<file path="src/rtl/grip_sequencer.sv">
// Grip sequencer: closes N fingers until each tenzo limit trips, holds, then opens.
// Optional limit debounce is built when GRIP_DEBOUNCE_EN is defined.
module grip_sequencer #(
    parameter int N_FINGERS    = 5,
    parameter int TIMEOUT_CYC  = 1000,
    parameter int RELEASE_CYC  = 500,
    parameter int DEBOUNCE_CYC = 4
) (
    input  logic                 clk,
    input  logic                 i_rst_n,
    input  logic                 i_start,
    input  logic                 i_release,
    input  logic [N_FINGERS-1:0] i_limit,
    output logic [N_FINGERS-1:0] o_motor_close,
    output logic                 o_motor_open,
    output logic                 o_holding,
    output logic                 o_fault,
    output logic                 o_done,
    output logic [2:0]           o_state
);
    localparam int MAX_CYC = (TIMEOUT_CYC > RELEASE_CYC) ? TIMEOUT_CYC : RELEASE_CYC;
    localparam int TW = $clog2(MAX_CYC) + 1;
    localparam logic [TW-1:0] TIMEOUT_LAST = TW'(TIMEOUT_CYC - 1);
    localparam logic [TW-1:0] RELEASE_LAST = TW'(RELEASE_CYC - 1);

    typedef enum logic [2:0] {
        ST_IDLE  = 3'd0,
        ST_CLOSE = 3'd1,
        ST_HOLD  = 3'd2,
        ST_OPEN  = 3'd3,
        ST_FAULT = 3'd4
    } state_t;

    state_t                 state_q, state_d;
    logic [N_FINGERS-1:0]   lat_q, lat_d;
    logic [N_FINGERS-1:0]   acc;
    logic [TW-1:0]          timer_q, timer_d;
    logic [N_FINGERS-1:0]   motor_close_q, motor_close_d;
    logic                   motor_open_q, motor_open_d;
    logic                   holding_q, holding_d;
    logic                   fault_q, fault_d;
    logic                   done_q, done_d;

`ifdef GRIP_DEBOUNCE_EN
    localparam int CW = $clog2(DEBOUNCE_CYC) + 1;
    localparam logic [CW-1:0] RUN_LAST = CW'(DEBOUNCE_CYC - 1);

    logic [N_FINGERS-1:0][CW-1:0] run_q, run_d;

    // Run counters saturate at DEBOUNCE_CYC-1; the next high sample is the accepting one.
    always_comb begin
        run_d = run_q;
        acc   = '0;
        for (int k = 0; k < N_FINGERS; k++) begin
            if (state_q == ST_IDLE && i_start) begin
                run_d[k] = '0;
            end else if (state_q == ST_CLOSE) begin
                if (i_limit[k]) begin
                    acc[k] = (run_q[k] == RUN_LAST);
                    if (run_q[k] != RUN_LAST) run_d[k] = run_q[k] + 1'b1;
                end else begin
                    run_d[k] = '0;
                end
            end
        end
    end

    always_ff @(posedge clk) begin
        if (!i_rst_n) run_q <= '0;
        else          run_q <= run_d;
    end
`else
    always_comb begin
        acc = (state_q == ST_CLOSE) ? i_limit : '0;
    end
`endif

    // State register; outputs are registered alongside it from next-state values.
    always_ff @(posedge clk) begin
        if (!i_rst_n) begin
            state_q       <= ST_IDLE;
            lat_q         <= '0;
            timer_q       <= '0;
            motor_close_q <= '0;
            motor_open_q  <= 1'b0;
            holding_q     <= 1'b0;
            fault_q       <= 1'b0;
            done_q        <= 1'b0;
        end else begin
            state_q       <= state_d;
            lat_q         <= lat_d;
            timer_q       <= timer_d;
            motor_close_q <= motor_close_d;
            motor_open_q  <= motor_open_d;
            holding_q     <= holding_d;
            fault_q       <= fault_d;
            done_q        <= done_d;
        end
    end

    always_comb begin
        state_d = state_q;
        lat_d   = lat_q;
        timer_d = timer_q;
        case (state_q)
            ST_IDLE: begin
                if (i_start) begin
                    state_d = ST_CLOSE;
                    lat_d   = '0;
                    timer_d = '0;
                end
            end
            ST_CLOSE: begin
                lat_d   = lat_q | acc;
                timer_d = timer_q + 1'b1;
                // Release beats completion, completion beats timeout.
                if (i_release) begin
                    state_d = ST_OPEN;
                    timer_d = '0;
                end else if (&lat_d) begin
                    state_d = ST_HOLD;
                end else if (timer_q == TIMEOUT_LAST) begin
                    state_d = ST_FAULT;
                end
            end
            ST_HOLD, ST_FAULT: begin
                if (i_release) begin
                    state_d = ST_OPEN;
                    timer_d = '0;
                end
            end
            ST_OPEN: begin
                timer_d = timer_q + 1'b1;
                if (timer_q == RELEASE_LAST) begin
                    state_d = ST_IDLE;
                    timer_d = '0;
                end
            end
            default: begin
                state_d = ST_IDLE;
            end
        endcase
    end

    always_comb begin
        motor_close_d = (state_d == ST_CLOSE) ? ~lat_d : '0;
        motor_open_d  = (state_d == ST_OPEN);
        holding_d     = (state_d == ST_HOLD);
        fault_d       = (state_d == ST_FAULT);
        done_d        = (state_q == ST_OPEN) && (state_d == ST_IDLE);
    end

    assign o_motor_close = motor_close_q;
    assign o_motor_open  = motor_open_q;
    assign o_holding     = holding_q;
    assign o_fault       = fault_q;
    assign o_done        = done_q;
    assign o_state       = state_q;
endmodule
</file>
<file path="config.mk">
export PLATFORM = ihp-sg13g2
export DESIGN_NAME = grip_sequencer
export DESIGN_NICKNAME = d
export VERILOG_FILES = /design/src/rtl/grip_sequencer.sv
export SDC_FILE = /design/constraint.sdc
export NUM_CORES = 1
export LEC_CHECK = 0
export BUFFER_PORTS_ARGS = -buffer_cell sg13g2_buf_2
export CAP_MARGIN = 25
export CORE_MARGIN = 17
export CORE_UTILIZATION = 45
export CTS_CLUSTER_DIAMETER = 150
export DETAILED_ROUTE_END_ITERATION = 10
export GPL_TIMING_DRIVEN = 0
export PLACE_DENSITY_LB_ADDON = 0.15
export SYNTH_ARGS = -nofsm -noshare
export SYNTH_HDL_FRONTEND = slang
export SYNTH_SLANG_ARGS = --single-unit
</file>
<file path="constraint.sdc">
create_clock -name clk -period 3.6 [get_ports clk]
set_clock_uncertainty 0.15 [all_clocks]
set_input_delay 0.72 -clock clk [delete_from_list [all_inputs] [get_ports clk]]
set_output_delay 0.72 -clock clk [all_outputs]
set_load 0.005 [all_outputs]
</file>
; ---- Word level (Yosys, flattened, before mapping)
; Cells that the tools add are included.
[totals]
ff_bits = 28
[classes]
n_mux = 15
reduce_logical = 8
eq_ne = 12
add_sub_neg = 1
bitwise_logic = 2
[op_table]
columns = op, count
row1 = two-way mux 11 bit, 4
row2 = case mux 11 bit (4 select lines), 1
row3 = two-way mux 3 bit, 6
row4 = equality test 3 x 2 -> 1 bit (second input constant), 4
row5 = case mux 3 bit (4 select lines), 1
row6 = adder 11 x 1 -> 11 bit (second input constant), 1
row7 = equality test 11 x 10 -> 1 bit (second input constant), 1
row8 = equality test 11 x 9 -> 1 bit (second input constant), 1
row9 = two-way mux 5 bit, 2
row10 = case mux 5 bit (2 select lines), 1
row11 = equality test 3 x 1 -> 1 bit (second input constant), 2
row12 = equality test 3 bit (second input constant), 2
row13 = zero test 3 bit, 2
row14 = NOT 5 bit, 1
row15 = OR 5 bit, 1
row16 = AND reduction 5 bit, 1
row17 = != test 2 bit (second input constant), 2
row18 = nonzero test 4 bit, 1
row19 = AND reduction 3 bit, 1
row20 = AND reduction 2 bit, 1
row21 = OR reduction 2 bit, 1
row22 = logical AND 1 bit, 1

; ---- Longest topological paths before layout
; Gate-level depths: netlist of the first run.
[logic_depth]
word_depth = 9
mapped_depth = 7
depth_no_buf = 5

; ---- Least setup slack after synthesis of the first run
; No wires, ideal clock.
[synth_timing]
path_kind = in2reg
start = input i_release
end = register timer_q[2]
setup_ns = 0.127
arrival_time_ns = 1.352
cell_stages = 6
path_buffers = 1
path_slack_ns = 1.971
cell_sequence = nor2b_2 > a22oi_1 > buf_2 > and2_1 > a22oi_1 > nor2_1
[synth_via]
elab_chain_cells = 2
[synth_lines]
columns = item, line_no
row1 = from (decl), 12  ; input logic i_release,
row2 = two-way mux 11 bit / != test 2 bit (equally long branches), n/a
row3 = case mux 11 bit (4 select lines) / AND reduction 3 bit (equally long branches), n/a
row4 = to (signal assigned), 92  ; timer_q <= timer_d;
row5 = to (decl), 37  ; logic [TW-1:0] timer_q, timer_d;
; Several ways; a longest one is shown, not always the timed one.
; A chain may end at the register's enable or synchronous reset.

; ---- Final worst setup path of the first run
[layout_timing]
start = input i_release
end = register timer_q[8]
; Same word-level chain as after synthesis.

==> results of run 1 <==
[state kept, by name, indices dropped and copies added (netlist names)]
signal / flops
o_state: 2
o_fault: 1
o_motor_close: 5
o_motor_open: 1
timer_q: 11
o_done: 1
lat_q: 5
o_holding: 1
[power breakdown]
group          internal (uW)  switching (uW)
clock network           52.2            61.9
registers                446            9.91
logic                   68.3            85.2
total                    566             157
[area by class of cell]
cell class	count	area share, %
clock buffers	5	2.18
tie cells	27	5.90
plain buffers	9	3.17
multi-input cells	131	40.7
clock inverters	1	0.164
inverters	7	1.15
flip-flops and latches	27	39.8
repair buffers	27	6.93
[per-layer routing]
layer,track usage [%],up-vias
Metal1,-,725
Metal2,14.9,598
Metal3,10.1,18
Metal4,0,0
Metal5,0,-
[critical path: stages]
cell	delay, ns
buf_2	0.08
nor2b_2	0.17
a22oi_1	0.11
buf_2	0.10
buf_1	0.15
and2_1	0.12
a22oi_1	0.25
nor2_1	0.10
[final timing paths]
kind	from	end	slack, ns	depth (start not counted)
min reg2reg	timer_q[1]	timer_q[1]	0.19	2
max	i_release	timer_q[8]	1.73	8
max reg2reg	o_state[1]	o_motor_close[2]	1.81	9
min	timer_q[1]	timer_q[1]	0.19	2
[stage by stage]
stage                     instance area (sq um)  instances  power, uW
after floorplan                            3020        201        562
after global placement                     3190        220        603
after detailed placement                   3250        228        614
after CTS                                  3320        234        729
after global routing                       3320        234        761
final                                      3320        234        723
[synth_stat cells]
master and number:
tiehi 1, nor2b_2 3, nand2_1 11, mux2_1 1, nor2_1 20, and2_1 5, nor2_2 1, a21o_1 9
nor3_1 3, buf_8 2, nor4_2 2, inv_1 7, xnor2_1 10, nand3_1 5, a221oi_1 1, nor4_1 2
and3_1 2, nand3b_1 2, nand4_1 4, and4_1 6, or2_1 4, a22oi_1 10, buf_1 3, nor2b_1 3
o21ai_1 4, buf_2 4, a21oi_1 17, a21oi_2 1, dfrbpq_1 27, nand2b_1 5
[logic make-up after synthesis]
family,count (synthesis),synth area share (%)
buf+inv,16,5.07
xor+xnor,10,5.14
flops,27,46.8
other cells,1,0.257
simple gates,78,26.4
compound gates,42,15.6
mux,1,0.642
==> out/metrics.yaml, run 1 <==
avgViaCountPerCell: 5.73
ys_seq_area_share_pct: 46.8
wl_metal2_microns: 2750
timing.slew.headroom_pct: 88.5
clock_latency_ns: 0.19
syn_to_final_growth_pct: 17.6
post-cts-setup-buffers: 0
cap_violations: 0
wl_per_cell_microns: 22.3
grt_antenna_before_repair: 0
numCtsBuffers: 5
power_density_nw_per_um2: 218
drtAntennaViolNets: 0
ctsResizeCount: 0
finalHoldViolCount: 0
cts.htree.levels: 2
fmax_mhz: 536
fin_util_pct: 55.9
ys_warn_count: 1
endpoint_kind: "register"
critPathKind: "primary input to register"
initial_core_util_pct: 47.5
synthCells: 175
die_h_microns: 113
setup_viol_count_final: 0
period_share_pct: 51.8
cts_tree: "built"
place_ws_ns: 1.51
fillers: 350
syn-cell-area_sq_um: 2830
port_buffers: 19
syn_area_per_cell_sq_um: 16.2
drv_fanout: 0
grt_max_degree: 9
tap_cells: 0
p_leak_uw: 0.175
overflow: 0
num_vias: 1341
status: "finished, final reports clean"
fin_crit_ns: 1.87
synth_area_leaders: "dfrbpq_1 47%, a21oi_1 5.5%, nor2_1 5.1%, xnor2_1 5.1%, a21o_1 4.0%"
die_area_sq_um: 12800
nNetsFinal: 244
top_layer: "Metal4"
clkTransAtPathRegs_ns: 0.05
hpwl_microns: 4050
clockBufferDepth: 2
synth_top_area_cell: "dfrbpq_1"
grt_pass1_vias: 1425
final_cell_mix: "27 x dfrbpq_1, 27 x tiehi, 23 x buf_2, 20 x nor2_1, 17 x a21oi_1"
antenna_cells: 0
drc: 0
multi_input_area_sq_um: 1350
tightest_slew_ns: 0.287
core_area_sq_um: 5950
arrival_ns: 1.79
cts_num_sinks: 27
layout.area.seq_sq_um: 1320
timing.setup.tns_ns: 0
whs_ns: 0.185
gp_congestion: 0.485
synth_top_area_share_pct: 46.8
route.metal4.wl_microns: 44
drive_gt1_share_pct: 15.8
grt_pass1_wl_microns: 8630
hold_buffers: 0
finalWorstSetupSlack_ns: 1.73
rsz0062_at_grt: "no"
grt_usage_pct: 6.10
worst_ep_required_time_ns: 3.52
vdd_drop_max_mv: 1.49
ios: 21
yosys.cell_types.count: 30
ys_seq_elements: 27
maxSlewViolCount: 0
path_max_fanout: 8
wl_metal3_microns: 2420
firstDrtPassIters: 4
cts_root_buf: "buf_4"
die_x_microns: 113
drtIter0Drc: 146
rows: 20
start_kind: "primary input"
wl_microns: 5210
hold_path.class: "register to register"
Power figures use the tool's default switching activity.
==> inputs of run 2 (changes only) <==
--- a/config.mk
+++ b/config.mk
@@ -5,6 +5,7 @@
 export SDC_FILE = /design/constraint.sdc
 export NUM_CORES = 1
 export LEC_CHECK = 0
+export ABC_AREA = 1
 export BUFFER_PORTS_ARGS = -buffer_cell sg13g2_buf_2
 export CAP_MARGIN = 25
 export CORE_MARGIN = 17
==> constraint.sdc (replaced) <==
create_clock -name clk -period 1.9 [get_ports clk]
set_clock_uncertainty 0.15 [all_clocks]
set_input_delay 0.38 -clock clk [delete_from_list [all_inputs] [get_ports clk]]
set_output_delay 0.38 -clock clk [all_outputs]
set_load 0.005 [all_outputs]
==> out/metrics.yaml, run 2 <==
endpoint_kind: "register"
start_kind: "register"
reg2reg_slack_ns: 0.24
initial_core_util_pct: 47.0
dp.cells: 222
status: "finished, final reports clean"
finalHoldViolCount: 0
gp_congestion: 0.479
syn_area_per_cell_sq_um: 14.4
clockBufferDepth: 2
arrival_ns: 1.58
layoutNonFillerInstCount: 228
path_cells: "buf_1 > inv_1 > nor2_1 > nor3_1 > nor3_2 > inv_2 > o21ai_1 > nor3_1"
min_from: "timer_q[7]"
fin_crit_ns: 1.66
ctsResizeCount: 0
synth_top_area_share_pct: 52.7
synthFlopType: "dfrbpq_1"
synth_area_leaders: "dfrbpq_1 53%, nor2_1 7.5%, nor3_1 7.2%, inv_1 5.9%, nand2_1 5.5%"
cp.buffers_inverters: 3
ys_seq_elements: 27
cts.htree.levels: 2
reg2reg_from: "o_state[0]"
critPathSlowestCell: "o21ai_1"
critPathKind: "register to register"
grt_pass1_vias: 1240
hold_path.class: "register to register"
numCtsBuffers: 5
grt_antenna_before_repair: 0
clkTransAtPathRegs_ns: 0.05
num_vias: 1206
firstDrtPassIters: 4
ios: 21
timing.slew.headroom_pct: 87.5
setup_viol_count_final: 0
hold_buffers: 0
route.metal4.wl_microns: 94
critPathTopFamily: "simple AND/OR/NAND/NOR gates"
clock_latency_ns: 0.20
syn_to_final_growth_pct: 18.4
drc: 0
largest_register: "timer_q"
drtAntennaViolNets: 0
drv_fanout: 0
cts_tree: "built"
fmax_mhz: 603
port_buffers: 20
drtIter0Drc: 84
place_ws_ns: 0.292
layout_commonest_cell: "inv_1"
crit_start: "o_state[0]"
cts_num_sinks: 27
r2r-end: "timer_q[5]"
nNetsFinal: 238
worst_ep_required_time_ns: 1.82
drive_gt1_share_pct: 14.9
hold_depth: 2
crit_top_cell: "nor3_1"
synthCells: 174
largest_register_ff_count: 11
tap_cells: 0
wl_metal3_microns: 1890
die_x_microns: 109
tightest_slew_ns: 0.312
avgViaCountPerCell: 5.29
period_share_pct: 87.3
crit_end: "timer_q[5]"
timing.setup.tns_ns: 0
synthTopCellsByCount: "27 x dfrbpq_1, 27 x inv_1, 26 x nor2_1"
hpwl_microns: 3290
ys_seq_area_share_pct: 52.7
yosys.cell_types.count: 22
rsz0062_at_grt: "no"
wl_metal2_microns: 2060
die_area_sq_um: 11800
p_leak_uw: 0.158
r2r_cells: 8
final_cell_mix: "28 x inv_1, 27 x dfrbpq_1, 27 x tiehi, 26 x nor2_1"
grt_max_degree: 9
grt_pass1_wl_microns: 6750
overflow: 0
maxSlewViolCount: 0
syn-cell-area_sq_um: 2510
critPathMaxStageDelay_ns: 0.29
ys_warn_count: 1
cts_root_buf: "buf_4"
wl_per_cell_microns: 17.8
grt_usage_pct: 4.98
cp_num_cells: 8
power_density_nw_per_um2: 408
path_max_fanout: 8
fillers: 309
cap_violations: 0
core_area_sq_um: 5340
vdd_drop_max_mv: 2.63
rows: 19
post-cts-setup-buffers: 0
die_h_microns: 109
finalWorstSetupSlack_ns: 0.241
antenna_cells: 0
wl_microns: 4050
synth_top_area_cell: "dfrbpq_1"
## run 2: cell families (layout without fill, tap and decap cells)
| kind of cell | Yosys count | in the layout | share of synthesized area [%] |
|---|---|---|---|
| AND/OR/NAND/NOR | 96 | 96 | 32.6 |
| other | 1 | 27 | 0.289 |
| flip-flops | 27 | 27 | 52.7 |
| buffers and inverters | 30 | 58 | 6.72 |
| AO/OA/AOI/OAI | 20 | 20 | 7.72 |
## run 2: layout make-up
| type | instances | area (sq um) | area share (%) |
|---|---|---|---|
| sequential | 27 | 1320 | 44.5 |
| multi-input combinational | 116 | 1010 | 34.0 |
| tie | 27 | 196 | 6.59 |
| timing repair buffer | 22 | 196 | 6.59 |
| inverter | 29 | 161 | 5.43 |
| clock buffer | 5 | 72.6 | 2.44 |
| buffer | 1 | 7.26 | 0.244 |
| clock inverter | 1 | 5.44 | 0.183 |
## run 2: worst register-to-register path, stage by stage, from the launching register on
cell	delay, ns
dfrbpq_1	0.20
buf_1	0.17
inv_1	0.07
nor2_1	0.14
nor3_1	0.08
nor3_2	0.23
inv_2	0.11
o21ai_1	0.29
nor3_1	0.09
## run 2: worst min-delay path by stage
stage | endpoint | slack, ns
finish | timer_q[7] | 0.17
global route | timer_q[1] | 0.20
CTS | timer_q[7] | 0.17
detailed placement | timer_q[7] | 0.16
global placement | timer_q[1] | 0.15
floorplan | timer_q[4] | 0.14
## run 2: report_power, final
group          internal, uW  total [uW]  switching, uW
combinational          60.0         162            102
clock                  98.9         213            114
sequential              826         838           11.4
total                   985        1210            227
## run 2: stage by stage
step	area, sq um	power [uW]	hold slack [ns]	utilization, %
floorplan	2700	949	0.141	-
global placement	2880	1000	0.154	53.9
detailed placement	2900	1010	0.158	54.2
CTS	2970	1220	0.171	55.7
global route	2970	1270	0.196	55.7
finish	2970	1210	0.170	55.7
## run 2: metal layers
layer,track usage [%],share of wire (%),vias to the layer above
Metal4,0,2.3,0
Metal3,8.08,47,32
Metal2,12.4,51,510
Metal1,-,-,664
Metal5,0,0,-
==> inputs of run 3 (changes only) <==
==> constraint.sdc (replaced) <==
create_clock -name clk -period 1.7 [get_ports clk]
set_clock_uncertainty 0.15 [all_clocks]
set_input_delay 0.34 -clock clk [delete_from_list [all_inputs] [get_ports clk]]
set_output_delay 0.34 -clock clk [all_outputs]
set_load 0.005 [all_outputs]
==> out/metrics.yaml, run 3 (synthesized netlist as in run 2, its figures left out) <==
status: "finished, final reports clean"
drv_fanout: 0
num_vias: 1209
ios: 21
grt_usage_pct: 4.98
cts_num_sinks: 27
start_kind: "register"
largest_register_ff_count: 11
wl_microns: 4050
timing.setup.tns_ns: 0
dp.cells: 222
die_h_microns: 109
nNetsFinal: 242
rows: 19
initial_core_util_pct: 47.0
antenna_cells: 0
critPathKind: "register to register"
worst_ep_required_time_ns: 1.63
layoutNonFillerInstCount: 232
clkTransAtPathRegs_ns: 0.05
cts_root_buf: "buf_4"
hpwl_microns: 3290
p_leak_uw: 0.154
firstDrtPassIters: 4
power_density_nw_per_um2: 453
port_buffers: 20
cts.htree.levels: 2
overflow: 0
fillers: 312
finalInstanceArea_sq_um: 3020
tap_cells: 0
numCtsBuffers: 5
cts_tree: "built"
wl_per_cell_microns: 17.5
gp_congestion: 0.479
tightest_slew_ns: 0.208
final_cell_mix: "28 x inv_1, 27 x dfrbpq_1, 27 x tiehi, 26 x nor2_1, 23 x buf_2"
fmax_mhz: 651
period_share_pct: 90.4
largest_register: "timer_q"
die_x_microns: 109
grt_antenna_before_repair: 0
fin_crit_ns: 1.54
drtAntennaViolNets: 0
endpoint_kind: "register"
maxSlewViolCount: 0
setup_viol_count_final: 0
placed_area_sq_um: 2900
drive_gt1_share_pct: 16.4
grt_max_degree: 9
hold_buffers: 0
finalWorstSetupSlack_ns: 0.163
die_area_sq_um: 11800
core_area_sq_um: 5340
place_ws_ns: 0.0922
vdd_drop_max_mv: 2.52
cap_violations: 0
arrival_ns: 1.46
clockBufferDepth: 2
timing.slew.headroom_pct: 91.7
syn_to_final_growth_pct: 20.1
finalHoldViolCount: 0
drtIter0Drc: 119
clock_latency_ns: 0.20
avgViaCountPerCell: 5.21
hold_path.class: "register to register"
drc: 0
layout_commonest_cell: "inv_1"
grt_pass1_vias: 1240
path_max_fanout: 8
grt_pass1_wl_microns: 6750
-- run 3: cell count changes in the layout (fill, tap and decap cells not counted), sizes merged --
cell / before / now
buf: 28 / 32
-- run 3: where the power goes --
part | internal (uW) | switching [uW]
clock | 111 | 129
combinational | 74.4 | 116
sequential | 923 | 13.1
-- run 3: what timing repair did --
item                                    CTS  global route
endpoints found under the setup margin    0             9
setup buffers                             0             4
resized for setup                         0             3
-- run 3: metrics by stage --
step	hold slack [ns]	util, %	total power (uW)
after floorplan	0.141	-	1060
after CTS	0.171	55.7	1370
after detailed placement	0.158	54.2	1130
after global routing	0.196	56.4	1430
final	0.171	56.4	1370
after global placement	0.154	53.9	1120
-- run 3: area by class of cell --
cell class | count | area [sq um] | share of cell area [%]
Buffer | 1 | 7.26 | 0.241
Clock buffer | 5 | 72.6 | 2.41
Inverter | 29 | 161 | 5.36
Timing Repair Buffer | 26 | 230 | 7.64
Sequential cell | 27 | 1320 | 43.9
Clock inverter | 1 | 5.44 | 0.181
Multi-Input combinational cell | 116 | 1020 | 33.8
Tie cell | 27 | 196 | 6.50
-- run 3: per-layer routing --
metal   vias to the layer above  wire length, microns  track usage, %
Metal1                      672                     -               -
Metal2                      506                  2050            12.4
Metal3                       31                  1880            8.08
Metal4                        0                   113               0
Metal5                        -                     0               0
-- run 3: worst paths after layout --
kind	from	endpoint	slack (ns)	cells after the start
setup / recovery	o_state[0]	timer_q[10]	0.16	9
hold / removal	timer_q[7]	timer_q[7]	0.17	2
setup reg to reg	o_state[0]	timer_q[10]	0.16	9
hold reg to reg	timer_q[7]	timer_q[7]	0.17	2
-- run 3: worst max-delay path: stages (launching register included) --
cell	delay (ns)
dfrbpq_1	0.20
buf_2	0.13
inv_1	0.06
nor2_1	0.14
nor3_1	0.08
nor3_2	0.20
nand3_1	0.21
nor2_2	0.11
o21ai_1	0.07
nor2b_1	0.06
